The PDK used here is ASAP7 with modified .lib files: the timing, capacitance and power values were changed, while the .lef, .gds and wire RC files are unchanged. All results below are for the modified .lib, and differ from what the original PDK gives.

==> src/rtl/calc_pkg.sv <==
// Shared types and constants for the calculator operand-entry front-end.
//   entry_state_t : operand-entry FSM states, encoded as driven onto the LED port
//   CALC_WIDTH    : default operand width of the downstream calculator
package calc_pkg;

    typedef enum logic [1:0] {
        LOAD_A = 2'd0,
        LOAD_B = 2'd1,
        EXEC   = 2'd2,
        SHOW   = 2'd3
    } entry_state_t;

    localparam int CALC_WIDTH = 4;

endpackage

==> src/rtl/btn_debounce.sv <==
// Pushbutton conditioner: 2-flop synchronizer, stability-count debouncer and
// rising-edge pulse generator.
// Ports:
//   clk   in  system clock
//   clr   in  synchronous active-high reset
//   btn   in  raw asynchronous bouncing button
//   press out one-cycle pulse, one cycle after the debounced level rises
module btn_debounce #(
    parameter int DB_CYCLES = 16
) (
    input  logic clk,
    input  logic clr,
    input  logic btn,
    output logic press
);

    localparam int CNT_W = (DB_CYCLES > 1) ? $clog2(DB_CYCLES) : 1;
    localparam logic [CNT_W-1:0] CNT_LAST = CNT_W'(DB_CYCLES - 1);

    logic             sync1_r;
    logic             btn_sync_r;
    logic             level_r;
    logic             level_d_r;
    logic [CNT_W-1:0] cnt_r;

    // Two-flop synchronizer bringing the asynchronous button into the clk domain
    always_ff @(posedge clk) begin
        if (clr) begin
            sync1_r    <= 1'b0;
            btn_sync_r <= 1'b0;
        end else begin
            sync1_r    <= btn;
            btn_sync_r <= sync1_r;
        end
    end

    // Debounce counter: any cycle of agreement restarts the count, so a
    // level change needs DB_CYCLES consecutive cycles of disagreement
    always_ff @(posedge clk) begin
        if (clr) begin
            cnt_r   <= {CNT_W{1'b0}};
            level_r <= 1'b0;
        end else if (btn_sync_r != level_r) begin
            if (cnt_r == CNT_LAST) begin
                cnt_r   <= {CNT_W{1'b0}};
                level_r <= ~level_r;
            end else begin
                cnt_r <= cnt_r + {{(CNT_W-1){1'b0}}, 1'b1};
            end
        end else begin
            cnt_r <= {CNT_W{1'b0}};
        end
    end

    // Rising-edge detect on the debounced level; releases produce no pulse
    always_ff @(posedge clk) begin
        if (clr) begin
            level_d_r <= 1'b0;
            press     <= 1'b0;
        end else begin
            level_d_r <= level_r;
            press     <= level_r & ~level_d_r;
        end
    end

endmodule

==> src/rtl/calc_entry_seq.sv <==
// Operand-entry sequencer for the 4-bit add/subtract calculator.
// One debounced button steps through: capture A, capture B/Sub/RC, strobe en
// for one cycle, then show the result until the next press starts a new entry.
// Ports:
//   clk, clr         clock and synchronous active-high reset
//   btn              raw pushbutton
//   sw, sub_sw, rc_sw operand / subtract / signed-select switches
//   A, B, Sub, RC    registered calculator inputs
//   en               one-cycle calculator load strobe (high while in EXEC)
//   state            current FSM state for LEDs
// Build option: define CALC_ENTRY_TIMEOUT_EN to abandon an entry left idle in
// LOAD_B for TIMEOUT_CYCLES cycles (back to LOAD_A with A cleared, no en).
module calc_entry_seq
    import calc_pkg::*;
#(
    parameter int WIDTH          = CALC_WIDTH,
    parameter int DB_CYCLES      = 16,
    parameter int TIMEOUT_CYCLES = 1024
) (
    input  logic             clk,
    input  logic             clr,
    input  logic             btn,
    input  logic [WIDTH-1:0] sw,
    input  logic             sub_sw,
    input  logic             rc_sw,
    output logic [WIDTH-1:0] A,
    output logic [WIDTH-1:0] B,
    output logic             Sub,
    output logic             RC,
    output logic             en,
    output logic [1:0]       state
);

    entry_state_t state_r;
    entry_state_t state_next_s;
    logic         press_s;
    logic         cap_a_s;
    logic         cap_b_s;
    logic         clr_a_s;
    logic         timeout_s;

    btn_debounce #(
        .DB_CYCLES (DB_CYCLES)
    ) u_db (
        .clk   (clk),
        .clr   (clr),
        .btn   (btn),
        .press (press_s)
    );

`ifdef CALC_ENTRY_TIMEOUT_EN
    localparam int IDLE_W = (TIMEOUT_CYCLES > 1) ? $clog2(TIMEOUT_CYCLES) : 1;
    localparam logic [IDLE_W-1:0] IDLE_LAST = IDLE_W'(TIMEOUT_CYCLES - 1);

    logic [IDLE_W-1:0] idle_r;

    // Idle counter: runs only while waiting in LOAD_B; it is zero on the first
    // LOAD_B cycle because it is held at zero in every other state
    always_ff @(posedge clk) begin
        if (clr) begin
            idle_r <= {IDLE_W{1'b0}};
        end else if ((state_r != LOAD_B) || press_s) begin
            idle_r <= {IDLE_W{1'b0}};
        end else begin
            idle_r <= idle_r + {{(IDLE_W-1){1'b0}}, 1'b1};
        end
    end

    assign timeout_s = (state_r == LOAD_B) && (idle_r == IDLE_LAST);
`else
    assign timeout_s = 1'b0;
`endif

    // Next-state and capture decode; a press always beats a coincident timeout
    always_comb begin
        state_next_s = state_r;
        cap_a_s      = 1'b0;
        cap_b_s      = 1'b0;
        clr_a_s      = 1'b0;
        case (state_r)
            LOAD_A: begin
                if (press_s) begin
                    cap_a_s      = 1'b1;
                    state_next_s = LOAD_B;
                end else begin
                    state_next_s = LOAD_A;
                end
            end
            LOAD_B: begin
                if (press_s) begin
                    cap_b_s      = 1'b1;
                    state_next_s = EXEC;
                end else if (timeout_s) begin
                    clr_a_s      = 1'b1;
                    state_next_s = LOAD_A;
                end else begin
                    state_next_s = LOAD_B;
                end
            end
            EXEC: begin
                state_next_s = SHOW;
            end
            SHOW: begin
                if (press_s) begin
                    cap_a_s      = 1'b1;
                    state_next_s = LOAD_B;
                end else begin
                    state_next_s = SHOW;
                end
            end
            default: begin
                state_next_s = LOAD_A;
            end
        endcase
    end

    // State register; en is registered from the next state so it is high
    // exactly while the state register holds EXEC
    always_ff @(posedge clk) begin
        if (clr) begin
            state_r <= LOAD_A;
            en      <= 1'b0;
        end else begin
            state_r <= state_next_s;
            en      <= (state_next_s == EXEC);
        end
    end

    // Operand registers: switches are only sampled on a capturing press
    always_ff @(posedge clk) begin
        if (clr) begin
            A   <= {WIDTH{1'b0}};
            B   <= {WIDTH{1'b0}};
            Sub <= 1'b0;
            RC  <= 1'b0;
        end else begin
            if (cap_a_s) begin
                A <= sw;
            end else if (clr_a_s) begin
                A <= {WIDTH{1'b0}};
            end
            if (cap_b_s) begin
                B   <= sw;
                Sub <= sub_sw;
                RC  <= rc_sw;
            end
        end
    end

    assign state = state_r;

endmodule

==> config.mk <==
export PLATFORM = asap7
export DESIGN_NAME = calc_entry_seq
export DESIGN_NICKNAME = d
export VERILOG_FILES = /design/src/rtl/calc_pkg.sv /design/src/rtl/btn_debounce.sv /design/src/rtl/calc_entry_seq.sv
export SDC_FILE = /design/constraint.sdc
export NUM_CORES = 1
export LEC_CHECK = 0
export BUFFER_PORTS_ARGS = -buffer_cell BUFx4_ASAP7_75t_R
export CORE_MARGIN = 0.75
export CORE_UTILIZATION = 35
export CORNER = TC
export DETAILED_ROUTE_END_ITERATION = 8
export SKIP_LAST_GASP = 1
export SLEW_MARGIN = 20
export SYNTH_ARGS = -nofsm -noshare
export SYNTH_HDL_FRONTEND = slang
export SYNTH_SLANG_ARGS = --single-unit
export TC_NLDM_LIB_FILES = /design/modified/asap7sc7p5t_AO_RVT_TT_nldm_211120.lib /design/modified/asap7sc7p5t_INVBUF_RVT_TT_nldm_220122.lib /design/modified/asap7sc7p5t_OA_RVT_TT_nldm_211120.lib /design/modified/asap7sc7p5t_SIMPLE_RVT_TT_nldm_211120.lib /design/modified/asap7sc7p5t_SEQ_RVT_TT_nldm_220123.lib
export TNS_END_PERCENT = 100
==> constraint.sdc <==
# times in ps, capacitances in fF
create_clock -name clk -period 740 [get_ports clk]
set_clock_uncertainty 15 [all_clocks]
set_input_delay 148 -clock clk [delete_from_list [all_inputs] [get_ports clk]]
set_output_delay 148 -clock clk [all_outputs]
set_load 3 [all_outputs]
==> asap7_excerpts/config.mk <==
# From asap7/config.mk (excerpt)
# A value set with ?= is a default, which the design's own settings replace.
export DONT_USE_CELLS          = *x1p*_ASAP7* *xp*_ASAP7*
export DONT_USE_CELLS          += SDF* ICG*
export IO_PLACER_H             ?= M4
export IO_PLACER_V             ?= M5
export MIN_ROUTING_LAYER       ?= M2
export MIN_CLK_ROUTING_LAYER   ?= M4
export MAX_ROUTING_LAYER       ?= M7
==> asap7_excerpts/tech.lef <==
# From asap7/lef/asap7_tech_1x_201209.lef (excerpt)
LAYER M2
  TYPE ROUTING ;
  DIRECTION HORIZONTAL ;
  WIDTH 0.018 ;
  PITCH 0.045 0.036 ;
END M2
LAYER M3
  TYPE ROUTING ;
  DIRECTION VERTICAL ;
  PITCH 0.036 ;
  WIDTH 0.018 ;
END M3
LAYER M4
  TYPE ROUTING ;
  DIRECTION HORIZONTAL ;
  PITCH 0.048 ;
  WIDTH 0.024 ;
END M4
LAYER M5
  TYPE ROUTING ;
  DIRECTION VERTICAL ;
  PITCH 0.048 ;
  WIDTH 0.024 ;
END M5
LAYER M6
  TYPE ROUTING ;
  DIRECTION HORIZONTAL ;
  PITCH 0.064 ;
  WIDTH 0.032 ;
END M6
LAYER M7
  TYPE ROUTING ;
  DIRECTION VERTICAL ;
  PITCH 0.064 ;
  WIDTH 0.032 ;
  TYPE ROUTING ;
  DIRECTION VERTICAL ;
END M7
# From asap7/lef/asap7sc7p5t_28_R_1x_220121a.lef (excerpt)
SITE asap7sc7p5t
  CLASS CORE ;
  SIZE 0.054 BY 0.270 ;
END asap7sc7p5t
==> asap7_excerpts/setRC.tcl <==
# From asap7/setRC.tcl (excerpt)
# Resistance in kohm and capacitance in fF, per um of wire. Final timing uses extracted values instead.
set_layer_rc -layer M2 -resistance 4.62311E-02 -capacitance 1.84542E-01
set_layer_rc -layer M3 -resistance 3.63251E-02 -capacitance 1.53955E-01
set_layer_rc -layer M4 -resistance 2.03083E-02 -capacitance 1.89434E-01
set_layer_rc -layer M5 -resistance 1.93005E-02 -capacitance 1.71593E-01
set_layer_rc -layer M6 -resistance 1.18619E-02 -capacitance 1.76146E-01
set_layer_rc -layer M7 -resistance 1.25311E-02 -capacitance 1.47030E-01
set_wire_rc -signal -resistance 3.23151E-02 -capacitance 1.73323E-01
set_wire_rc -clock -resistance 5.13971E-02 -capacitance 1.44549E-01
==> asap7_excerpts/modified/cells.lib <==
/* Modified .lib (not the original ASAP7 values) */
/* Excerpt of the modified library that the flow read. It holds, for a selection of cell families,
   the type with the most total area after synthesis of run 1. Some cells of the worst setup path
   after synthesis of run 1 are included. Delay tables are given for some arcs of that path, cut to
   the rows and columns near its slews and loads. Where several tables fit an arc's edges, the
   slowest sets its delay; tables that set no delay on this path are left out. Further tables are
   examples, with their first few index points only. All files have the units and conditions of the
   first. Other cells, attributes and tables are omitted. */
/* /design/modified/asap7sc7p5t_AO_RVT_TT_nldm_211120.lib (modified) */
library (asap7sc7p5t_AO_RVT_TT_nldm_211120) {
  delay_model : table_lookup;
  capacitive_load_unit (1,ff);
  leakage_power_unit : "1pW";
  time_unit : "1ps";
  voltage_unit : "1V";
  nom_voltage : 0.7;
  lu_table_template (delay_template_7x7_x1) {
    variable_1 : input_net_transition;
    variable_2 : total_output_net_capacitance;
  }
  power_lut_template (power_template_7x7_x1) {
    variable_1 : input_transition_time;
    variable_2 : total_output_net_capacitance;
  }
  cell (AO22x2_ASAP7_75t_R) {
    area : 0.1458;
    leakage_power () {
      value : 246.934;
    }
    pin (Y) {
      direction : output;
      function : "(A1 * A2) + (B1 * B2)";
      timing () {
        related_pin : "A2";
        timing_sense : positive_unate;
        timing_type : combinational;
        when : "(A1 * !B1 * !B2)";
        cell_rise (delay_template_7x7_x1) {
          index_1 ("80, 160");
          index_2 ("1.44, 2.88");
          values ( \
            "75.0181, 81.9414", \
            "95.5452, 102.822" \
          );
        }
      }
      internal_power () {
        related_pin : "B2";
        when : "(!A1 * !A2 * B1)";
        rise_power (power_template_7x7_x1) {
          index_1 ("5, 10, 20");
          index_2 ("1.44, 2.88, 5.76");
          values ( \
            "0.123285, 0.129311, 0.135383", \
            "0.120411, 0.126027, 0.132159", \
            "0.113753, 0.119241, 0.12475" \
          );
        }
      }
    }
    pin (A1) {
      direction : input;
      capacitance : 0.724475;
    }
    pin (A2) {
      direction : input;
      capacitance : 0.793323;
    }
    pin (B1) {
      direction : input;
      capacitance : 0.775475;
    }
    pin (B2) {
      direction : input;
      capacitance : 0.830545;
    }
  }
  cell (AOI21x1_ASAP7_75t_R) {
    area : 0.11664;
    pin (Y) {
      direction : output;
      function : "(!A1 * !B) + (!A2 * !B)";
      timing () {
        related_pin : "B";
        timing_sense : negative_unate;
        timing_type : combinational;
        when : "(A1 * !A2)";
        cell_rise (delay_template_7x7_x1) {
          index_1 ("10, 20");
          index_2 ("2.88, 5.76");
          values ( \
            "37.3536, 57.8765", \
            "43.1316, 63.7219" \
          );
        }
      }
    }
    pin (A1) {
      direction : input;
      capacitance : 1.57978;
    }
    pin (A2) {
      direction : input;
      capacitance : 1.36787;
    }
    pin (B) {
      direction : input;
      capacitance : 1.61081;
    }
  }
}
/* /design/modified/asap7sc7p5t_INVBUF_RVT_TT_nldm_220122.lib (modified) */
library (asap7sc7p5t_INVBUF_RVT_TT_nldm_211120) {
  lu_table_template (delay_template_7x7_x1) {
    variable_1 : input_net_transition;
    variable_2 : total_output_net_capacitance;
  }
  cell (BUFx6f_ASAP7_75t_R) {
    area : 0.1458;
    leakage_power () {
      value : 646.65;
    }
    pin (Y) {
      direction : output;
      function : "A";
      timing () {
        related_pin : "A";
        timing_sense : positive_unate;
        timing_type : combinational;
        cell_fall (delay_template_7x7_x1) {
          index_1 ("5, 10, 20");
          index_2 ("2.88, 5.76, 11.52");
          values ( \
            "25.845, 29.51, 35.6385", \
            "28.8279, 32.496, 38.6369", \
            "34.6545, 38.2706, 44.4121" \
          );
        }
      }
    }
    pin (A) {
      direction : input;
      capacitance : 1.40736;
    }
  }
  cell (INVx1_ASAP7_75t_R) {
    area : 0.04374;
    leakage_power () {
      value : 59.3442;
    }
    pin (Y) {
      direction : output;
      function : "!A";
      timing () {
        related_pin : "A";
        timing_sense : negative_unate;
        timing_type : combinational;
        cell_rise (delay_template_7x7_x1) {
          index_1 ("5, 10");
          index_2 ("0.72, 1.44");
          values ( \
            "7.25251, 10.3333", \
            "9.13433, 12.1967" \
          );
        }
      }
    }
    pin (A) {
      direction : input;
      capacitance : 0.911294;
    }
  }
}
/* /design/modified/asap7sc7p5t_OA_RVT_TT_nldm_211120.lib (modified) */
library (asap7sc7p5t_OA_RVT_TT_nldm_211120) {
  lu_table_template (delay_template_7x7_x1) {
    variable_1 : input_net_transition;
    variable_2 : total_output_net_capacitance;
  }
  cell (OA211x2_ASAP7_75t_R) {
    area : 0.11664;
    leakage_power () {
      value : 218.655;
    }
    pin (Y) {
      direction : output;
      function : "(A1 * B * C) + (A2 * B * C)";
      timing () {
        related_pin : "A1";
        timing_sense : positive_unate;
        timing_type : combinational;
        cell_rise (delay_template_7x7_x1) {
          index_1 ("5, 10");
          index_2 ("1.44, 2.88");
          values ( \
            "26.8307, 31.1006", \
            "28.2677, 32.5431" \
          );
        }
      }
    }
    pin (A1) {
      direction : input;
      capacitance : 0.614996;
    }
    pin (A2) {
      direction : input;
      capacitance : 0.651304;
    }
    pin (B) {
      direction : input;
      capacitance : 0.496203;
    }
    pin (C) {
      direction : input;
      capacitance : 0.509612;
    }
  }
}
/* /design/modified/asap7sc7p5t_SIMPLE_RVT_TT_nldm_211120.lib (modified) */
library (asap7sc7p5t_SIMPLE_RVT_TT_nldm_211120) {
  lu_table_template (delay_template_7x7_x1) {
    variable_1 : input_net_transition;
    variable_2 : total_output_net_capacitance;
  }
  power_lut_template (power_template_7x7_x1) {
    variable_1 : input_transition_time;
    variable_2 : total_output_net_capacitance;
  }
  cell (AND3x1_ASAP7_75t_R) {
    area : 0.08748;
    leakage_power () {
      value : 114.866;
    }
    pin (Y) {
      direction : output;
      function : "(A * B * C)";
      timing () {
        related_pin : "A";
        timing_sense : positive_unate;
        timing_type : combinational;
        cell_rise (delay_template_7x7_x1) {
          index_1 ("5, 10");
          index_2 ("0.72, 1.44, 2.88");
          values ( \
            "24.7506, 29.0247, 36.3342", \
            "26.2149, 30.5424, 37.768" \
          );
        }
      }
    }
    pin (A) {
      direction : input;
      capacitance : 0.813862;
    }
    pin (B) {
      direction : input;
      capacitance : 0.763161;
    }
    pin (C) {
      direction : input;
      capacitance : 0.76216;
    }
  }
  cell (NAND2x1_ASAP7_75t_R) {
    area : 0.08748;
    leakage_power () {
      value : 156.013;
    }
    pin (Y) {
      direction : output;
      function : "(!A) + (!B)";
      timing () {
        related_pin : "A";
        timing_sense : negative_unate;
        timing_type : combinational;
        cell_rise (delay_template_7x7_x1) {
          index_1 ("5, 10, 20");
          index_2 ("0.72, 1.44");
          values ( \
            "12.7638, 16.4098", \
            "14.8738, 18.6394", \
            "19.3734, 23.068" \
          );
        }
      }
    }
    pin (A) {
      direction : input;
      capacitance : 1.29714;
    }
    pin (B) {
      direction : input;
      capacitance : 1.29733;
    }
  }
  cell (NOR2x1_ASAP7_75t_R) {
    area : 0.08748;
    leakage_power () {
      value : 169.87;
    }
    pin (Y) {
      direction : output;
      function : "(!A * !B)";
      timing () {
        related_pin : "A";
        timing_sense : negative_unate;
        timing_type : combinational;
        cell_rise (delay_template_7x7_x1) {
          index_1 ("5, 10");
          index_2 ("0.72, 1.44, 2.88");
          values ( \
            "10.0658, 13.1087, 19.1032", \
            "11.6966, 14.7635, 20.7891" \
          );
        }
      }
    }
    pin (A) {
      direction : input;
      capacitance : 1.01137;
    }
    pin (B) {
      direction : input;
      capacitance : 1.02735;
    }
  }
  cell (OR3x1_ASAP7_75t_R) {
    area : 0.08748;
    leakage_power () {
      value : 179.791;
    }
    pin (Y) {
      direction : output;
      function : "(A) + (B) + (C)";
      timing () {
        related_pin : "A";
        timing_sense : positive_unate;
        timing_type : combinational;
        cell_rise (delay_template_7x7_x1) {
          index_1 ("5, 10, 20");
          index_2 ("0.72, 1.44, 2.88");
          values ( \
            "25.9442, 31.9117, 43.2524", \
            "29.2118, 35.1681, 46.5266", \
            "34.818, 40.7887, 52.1598" \
          );
        }
      }
    }
    pin (A) {
      direction : input;
      capacitance : 0.739386;
    }
    pin (B) {
      direction : input;
      capacitance : 0.691328;
    }
    pin (C) {
      direction : input;
      capacitance : 0.691685;
    }
  }
  cell (XOR2x2_ASAP7_75t_R) {
    area : 0.16038;
    leakage_power () {
      value : 308.691;
    }
    pin (Y) {
      direction : output;
      function : "(A * !B) + (!A * B)";
      timing () {
        related_pin : "A";
        timing_sense : positive_unate;
        timing_type : combinational;
        when : "!B";
        cell_rise (delay_template_7x7_x1) {
          index_1 ("5, 10, 20");
          index_2 ("1.44, 2.88, 5.76");
          values ( \
            "32.2523, 37.7221, 47.0965", \
            "33.9412, 39.4073, 48.7816", \
            "37.0729, 42.5136, 51.8551" \
          );
        }
      }
      internal_power () {
        related_pin : "B";
        when : "!A";
        rise_power (power_template_7x7_x1) {
          index_1 ("5, 10");
          index_2 ("1.44, 2.88, 5.76");
          values ( \
            "0.13468, 0.138892, 0.144276", \
            "0.132774, 0.137219, 0.142678" \
          );
        }
      }
    }
    pin (A) {
      direction : input;
      capacitance : 1.07738;
    }
    pin (B) {
      direction : input;
      capacitance : 1.13728;
    }
  }
}
/* /design/modified/asap7sc7p5t_SEQ_RVT_TT_nldm_220123.lib (modified) */
library (asap7sc7p5t_SEQ_RVT_TT_nldm_220123) {
  lu_table_template (delay_template_7x7) {
    variable_1 : input_net_transition;
    variable_2 : total_output_net_capacitance;
  }
  power_lut_template (passive_power_template_7x1) {
    variable_1 : input_transition_time;
  }
  cell (DFFHQNx1_ASAP7_75t_R) {
    area : 0.2916;
    leakage_power () {
      value : 319.334;
    }
    pin (QN) {
      direction : output;
      function : "IQN";
      timing () {
        related_pin : "CLK";
        timing_sense : non_unate;
        timing_type : rising_edge;
        cell_rise (delay_template_7x7) {
          index_1 ("5, 10, 20");
          index_2 ("0.72, 1.44");
          values ( \
            "72.6727, 80.2257", \
            "75.3475, 82.909", \
            "80.3979, 87.9616" \
          );
        }
      }
    }
    pin (CLK) {
      direction : input;
      capacitance : 0.688367;
      internal_power () {
        when : "(!D * !QN)";
        fall_power (passive_power_template_7x1) {
          index_1 ("5, 10");
          values ( \
            "0.56236, 0.558997" \
          );
        }
      }
    }
    pin (D) {
      direction : input;
      capacitance : 0.810292;
    }
    ff (IQN,IQNN) {
      clocked_on : "CLK";
      next_state : "!D";
    }
  }
}
# results with the modified .lib
The excerpt's cells in the synthesized netlist of run 1
{ "synth_cells_by_type": {"columns": ["lib_cell", "n", "area_um2"], "rows": [
  ["DFFHQNx1", 22, 6.415],
  ["AO22x2", 6, 0.875],
  ["XOR2x2", 4, 0.642],
  ["INVx1", 14, 0.612],
  ["OA211x2", 4, 0.467],
  ["AND3x1", 5, 0.437],
  ["BUFx6f", 3, 0.437],
  ["OR3x1", 5, 0.437],
  ["NOR2x1", 3, 0.262],
  ["AOI21x1", 1, 0.117],
  ["NAND2x1", 1, 0.087],
  ["types not in the excerpt (9)", 12, 1.298],
  ["total", 80, 12.087]
]} }

Cell delays on the worst setup path before layout of run 1
OpenSTA, ideal clock, no wires.
{ "synth_launch": {"path_type": "input -> register", "port_arrival_ps": 148.0} }
{ "synth_arcs": {"columns": ["lib_cell", "pins", "edges", "in_slew_ps", "load_fF", "arc_delay_ps"], "rows": [
  ["BUFx6f", "A->Y", "fall->fall", 0.0, 5.86, 26.6],
  ["AOI21x1", "B->Y", "fall->rise", 18.5, 4.70, 55.3],
  ["AO22x2", "A2->Y", "rise->rise", 102.0, 0.81, 77.6]
]} }
{ "synth_capture": {"arrival_ps": 307.5, "required_ps": 693.1, "setup_slack_ps": 385.6} }

# results with the modified .lib
==> impl_metrics.csv, run 1 <==
group,metric,value,unit
clock_tree,cts_tree,"done",
global_routing,grt_overflow,0,
timing,setup-tns-final,0,ps
floorplanning,dieArea,54.4,µm²
clock_tree,clockBufferDepth,2,
worst_setup_path,crit_path_max_fanout,5,
drt,wl_m3,77,µm
synth,yosysSeqAreaShare,53.1,%
pwr,p_comb_share,3.3,%
synth,synth_flop_cell,"DFFHQNx1",
worst_setup_path,cp.required,577,ps
worst_setup_path,start_kind,"register",
drt,firstDrtPassIters,2,
place,port_buffers,21,
drt,wl_m4,8,µm
timing,slew_viol_final,0,
timing,worstMarginPinSlew,121,ps
floorplanning,initial_core_util,36.6,%
clock_tree,h-tree-depth,1,
clock_tree,cts_sinks,22,
floorplanning,die_h,7.38,µm
timing,setup_violations,0,
floorplanning,num_rows,21,
cells_and_area,area_growth,29.1,%
cells_and_area,antennaDiodeCount,0,
worst_setup_path,crit_arrival,324,ps
pwr,p_clk_share,40.9,%
cells_and_area,drive_gt1_share,45.5,%
synth,synthArstFlopShare,0,%
pwr,seq_power_share,55.8,%
clock_tree,post-cts-setup-buffers,0,
synth,yosysUniqueCellTypes,20,
pwr,p_leak,22.3,nW
timing,fin_ws,253,ps
cells_and_area,nets,111,
clock_tree,cts_resized,0,
clock_tree,path_clk_slew,85,ps
drt,drc,0,
outcome,outcome,"finished, final reports clean",
drt,vias,697,
clock_tree,cts-root-buf,"BUFx2",
global_routing,grt_usage,4.35,%
global_routing,grt_max_degree,14,
pwr,p_sw_share,26.0,%
drt,via_per_inst,4.87,
synth,syn-cell-area,12.1,µm²
drt,m2Wirelength,71,µm
pwr,power_density,3980,mW/mm²
job,maxCapViolCount,0,
synth,synth_seq_cells,22,
floorplanning,dieWidth,7.38,µm
timing,hold_viol_final,0,
worst_setup_path,r2r_slack,367,ps
pwr,intPower,0.0000459,W
min_path,hold_path_class,"register to register",
floorplanning,ioPinCount,22,
cells_and_area,layout_common_cells,"DFFHQNx1 (22), BUFx4 (21), INVx1 (14), AO22x2 (6)",
cells_and_area,fillers,175,
place,place_hpwl,140,µm
timing,slew_headroom,62.3,%
worst_setup_path,end_kind,"output port",
drt,dr.first_iter.drc_count,9,
synth,avgSynthCellArea,0.151,µm²
drt,wire_per_inst,1.20,µm
synth,syn_nets,89,
worst_setup_path,path_class,"register to output port",
floorplanning,coreArea,33.1,µm²
timing,fmax,2060,MHz
drt,totalWireLength,171,µm
global_routing,grt_first_pass_wirelength,285,µm
place,place_ws,321,ps
global_routing,first_global_vias,720,
synth,ys_warn_count,1,
pwr,peakVddDrop,0.00200,V
clock_tree,postCtsHoldBufs,0,
drt,ant_nets,0,
timing,rsz0062_at_grt,"no",
cells_and_area,layout_commonest_cell,"DFFHQNx1",
timing,period_share,65.8,%
clock_tree,numCtsBuffers,3,
pwr,power.switching,0.0000162,W
place,gp_congestion,0.465,
clock_tree,clock_latency,92,ps
timing,period_minus_slack,487,ps
synth,postSynthCellCount,80,
==> final timing paths <==
check	from	to	cells after the start
worst max-delay path	state[1]	state[1]	2
worst min-delay path	u_db.sync1_r	u_db.btn_sync_r	1
worst max register to register	u_db.press	B[3]	3
worst min register to register	u_db.sync1_r	u_db.btn_sync_r	1
==> worst max-delay path, stage by stage (launching register included) <==
cell,delay [ps]
DFFHQNx1,142
INVx1,32
BUFx4,57
==> kinds of logic (layout without fill, tap and decap cells) <==
group	count (synthesis)	in the layout	synth area share, %
flops	22	22	53.1
xor+xnor	5	5	6.63
simple gates	21	21	16.4
compound gates	14	14	14.6
buf+inv	18	39	9.29
==> metal layers <==
metal  part of all wire [%]  track usage (%)
M2                       42             9.16
M3                       45             8.05
M4                      4.7             1.61
M5                      8.2             2.70
M6                        0                0
M7                        0                0
==> stage by stage <==
stage	std cells	util, %	hold WS, ps	total power [W]	cell area, µm²
after floorplan	80	-	58.1	0.0000372	12.1
after global placement	139	45.2	59.4	0.0000381	14.9
after detailed placement	139	45.2	59.8	0.0000381	14.9
after CTS	143	47.2	47.9	0.0000626	15.6
after global routing	143	47.2	46.1	0.0000641	15.6
final	143	47.2	46.7	0.0000621	15.6
==> cell usage after synthesis, types with 3 or more instances <==
master / instances / area share (%)
AND2x2: 4 / 2.9
AND3x1: 5 / 3.6
AO22x2: 6 / 7.2
BUFx6f: 3 / 3.6
DFFHQNx1: 22 / 53
INVx1: 14 / 5.1
NOR2x1: 3 / 2.2
OA211x2: 4 / 3.9
OR3x1: 5 / 3.6
XOR2x2: 4 / 5.3
==> power by group through the flow <==
stage,registers [W],logic (W),clock network (W)
finish,0.0000347,0.00000202,0.0000254
global route,0.0000348,0.00000215,0.0000271
CTS,0.0000347,0.00000204,0.0000259
detailed placement,0.0000361,0.00000203,0
global placement,0.0000361,0.00000203,0
floorplan,0.0000361,0.00000117,0
==> cell type report <==
type                            count  area (µm²)  area share [%]
Inverter                           14       0.612            3.93
Multi-Input combinational cell     40        4.55            29.2
Clock buffer                        4       0.656            4.21
Sequential cell                    22        6.42            41.1
Tap cell                           42        1.22            7.85
Timing Repair Buffer               21        2.14            13.7
==> registers in the layout (all words and copies together), names as in the netlist, 2 cells and up <==
name and flops:
A 4, u_db.cnt_r 4, B 4, state 2
Power figures use the tool's default switching activity.
==> run 2: changes to the inputs <==
--- a/config.mk
+++ b/config.mk
@@ -5,6 +5,7 @@
 export SDC_FILE = /design/constraint.sdc
 export NUM_CORES = 1
 export LEC_CHECK = 0
+export ABC_AREA = 1
 export BUFFER_PORTS_ARGS = -buffer_cell BUFx4_ASAP7_75t_R
 export CORE_MARGIN = 0.75
 export CORE_UTILIZATION = 35
==> constraint.sdc (replaced) <==
# times in ps, capacitances in fF
create_clock -name clk -period 480 [get_ports clk]
set_clock_uncertainty 15 [all_clocks]
set_input_delay 96 -clock clk [delete_from_list [all_inputs] [get_ports clk]]
set_output_delay 96 -clock clk [all_outputs]
set_load 3 [all_outputs]
# results with the modified .lib
==> run 2 against run 1 <==
Register-to-register slack got worse by 210 ps. Non-clock buffer count increased by 1. Utilization down 1.4 points. Synthesized cell count up 30%. Highest routed layer unchanged. Synthesized area up 18%. Sequential power grew 54%. Die area increased by 14%.
==> impl_metrics.csv, run 2 <==
group,metric,value,unit
floorplanning,num_rows,23,
drt,ant_nets,0,
global_routing,grt_use_m2,9.49,%
worst_setup_path,cp.required,369,ps
global_routing,grt_util_m3,8.13,%
timing,period_minus_slack,444,ps
global_routing,first_global_vias,835,
clock_tree,numCtsBuffers,3,
min_path,hold_depth,2,
worst_setup_path,crit_path_max_fanout,4,
synth,syn-cell-area,14.2,µm²
global_routing,grt_first_pass_wirelength,340,µm
timing,rsz0062_at_grt,"no",
synth,synth_area_leaders,"DFFHQNx1 (45%), NOR2x1 (14%), OAI21x1 (11%), AND2x2 (5.5%), INVx1 (5.2%)",
cells_and_area,area_growth,27.1,%
place,port_buffers,21,
drt,via_per_inst,4.68,
global_routing,use_m4,0.840,%
synth,yosysSeqAreaShare,45.0,%
min_path,hold_path_class,"input port to register",
timing,setup_violations,0,
worst_setup_path,path_class,"register to output port",
cells_and_area,nets,138,
global_routing,grt_overflow,0,
synth,postSynthCellCount,104,
worst_setup_path,cpMaxStageDelayCell,"DFFHQNx1",
cells_and_area,antennaDiodeCount,0,
worst_setup_path,rr_worst_depth,4,
pwr,peakVddDrop,0.00204,V
job,maxCapViolCount,0,
worst_setup_path,crit_buf_inv,2,
synth,yosysUniqueCellTypes,18,
floorplanning,initial_core_util,36.0,%
place,place_hpwl,160,µm
outcome,outcome,"finished, final reports clean",
timing,hold_viol_final,0,
min_path,min_to,"u_db.sync1_r",
worst_setup_path,cpPeakStageDelay,142,ps
timing,hold-worst-slack,6.63,ps
worst_setup_path,r2r_slack,157,ps
place,gp_congestion,0.500,
timing,setup-tns-final,0,ps
global_routing,grt_usage,4.43,%
drt,dr.first_iter.drc_count,12,
drt,drc,0,
drt,wire_per_inst,1.13,µm
synth,synth_top_area_share,45.0,%
worst_setup_path,end_kind,"output port",
worst_setup_path,crit_arrival,333,ps
synth,synth_seq_cells,22,
synth,synth_simple_gate_area_share,32.5,%
clock_tree,cts_tree,"done",
min_path,min-delay-start,"btn",
timing,worstMarginPinSlew,119,ps
floorplanning,dieWidth,7.88,µm
clock_tree,h-tree-depth,1,
worst_setup_path,worstReg2RegEnd,"A[1]",
clock_tree,clock_latency,93,ps
timing,slew_headroom,62.9,%
synth,synth_flop_cell,"DFFHQNx1",
global_routing,grt_max_degree,15,
worst_setup_path,start_kind,"register",
timing,slew_viol_final,0,
timing,period_share,92.4,%
clock_tree,clockBufferDepth,2,
synth,synth_comb_area_leader,"simple AND/OR/NAND/NOR gates",
drt,firstDrtPassIters,2,
synth,synth_adder_area_share,0,%
synth,syn_nets,113,
cells_and_area,drive_gt1_share,36.7,%
floorplanning,die_h,7.88,µm
cells_and_area,largestRegisters,"A (4), B (4), u_db.cnt_r (4)",
synth,ys_warn_count,1,
cells_and_area,layout_common_cells,"DFFHQNx1 (22), NOR2x1 (22), BUFx4 (21), INVx1 (17), OAI21x1 (13)",
cells_and_area,fillers,226,
clock_tree,path_clk_slew,86,ps
synth,synthXorXnorAreaFrac,1.13,%
global_routing,grt-busiest-layer,"M2",
synth,synth_compound_gate_area_share,12.1,%
worst_setup_path,r2r-start,"u_db.press",
synth,synth.top_cells.by_count,"DFFHQNx1 (22), NOR2x1 (22), INVx1 (17), OAI21x1 (13), AND2x2 (9)",
drt,totalWireLength,197,µm
floorplanning,ioPinCount,22,
worst_setup_path,crit_path_cell_trace,"INVx2 > BUFx4",
clock_tree,cts-root-buf,"BUFx2",
worst_setup_path,path_delay_family,"flip-flops",
floorplanning,dieArea,62.1,µm²
clock_tree,cts_sinks,22,
pwr,power_density,5440,mW/mm²
floorplanning,coreArea,39.6,µm²
pwr,p_leak,25.7,nW
synth,avgSynthCellArea,0.137,µm²
drt,vias,814,
timing,fmax,2250,MHz
synth,yosysTopAreaCell,"DFFHQNx1",
synth,synthArstFlopShare,0,%
[run 2: layout make-up]
cell class / instances / area (µm²) / area share, %
well taps: 46 / 1.34 / 7.41
inverters: 20 / 0.962 / 5.31
repair buffers: 22 / 2.22 / 12.2
multi-input cells: 60 / 6.52 / 36.0
flip-flops and latches: 22 / 6.42 / 35.4
clock buffers: 4 / 0.656 / 3.62
[run 2: power breakdown]
group	internal [W]	switching, W
combinational	0.00000182	0.00000357
clock	0.0000164	0.0000234
sequential	0.0000532	0.000000247
[run 2: cells by family after synthesis]
family / after synthesis
XOR/XNOR: 1
flip-flops: 22
buffers and inverters: 22
AND/OR/NAND/NOR: 44
AO/OA/AOI/OAI: 15
[run 2: timing repair]
action | CTS | global route
hold buffers | 0 | 1
setup buffers | 0 | 0
resized for setup | 0 | 0
hold endpoints to repair | 0 | 1
[run 2: worst reg2reg max path, delay by kind of cell, from the launching register on]
family | cells | stage delay, ps
buffers and inverters | 1 | 47
AO/OA/AOI/OAI | 1 | 51
AND/OR/NAND/NOR | 2 | 60
flip-flops | 1 | 134
[run 2: worst max path at each step]
stage	start	to	cells after the start
2_1_floorplan	state[0]	state[1]	3
3_3_place_gp	state[1]	state[1]	2
3_5_place_dp	state[1]	state[1]	2
4_1_cts	state[1]	state[1]	2
5_1_grt	state[1]	state[1]	2
6_report	state[1]	state[1]	2
[run 2: metal layers]
layer | routed length (µm) | vias to the layer above
M1 | - | 359
M7 | 0 | -
M5 | 14 | 0
M3 | 90 | 28
M2 | 84 | 410
M4 | 8 | 17
M6 | 0 | 0
[run 2: metrics by stage]
stage	std cells	total power [W]	worst slack [ps]	area, µm²	util [%]
6_report	174	0.0000986	36.4	18.1	45.8
3_3_place_gp	169	0.0000609	165	17.4	43.9
2_1_floorplan	104	0.0000594	184	14.2	-
5_1_grt	174	0.000101	25.8	18.1	45.8
4_1_cts	173	0.0000991	34.4	18.0	45.6
3_5_place_dp	169	0.0000609	161	17.4	43.9
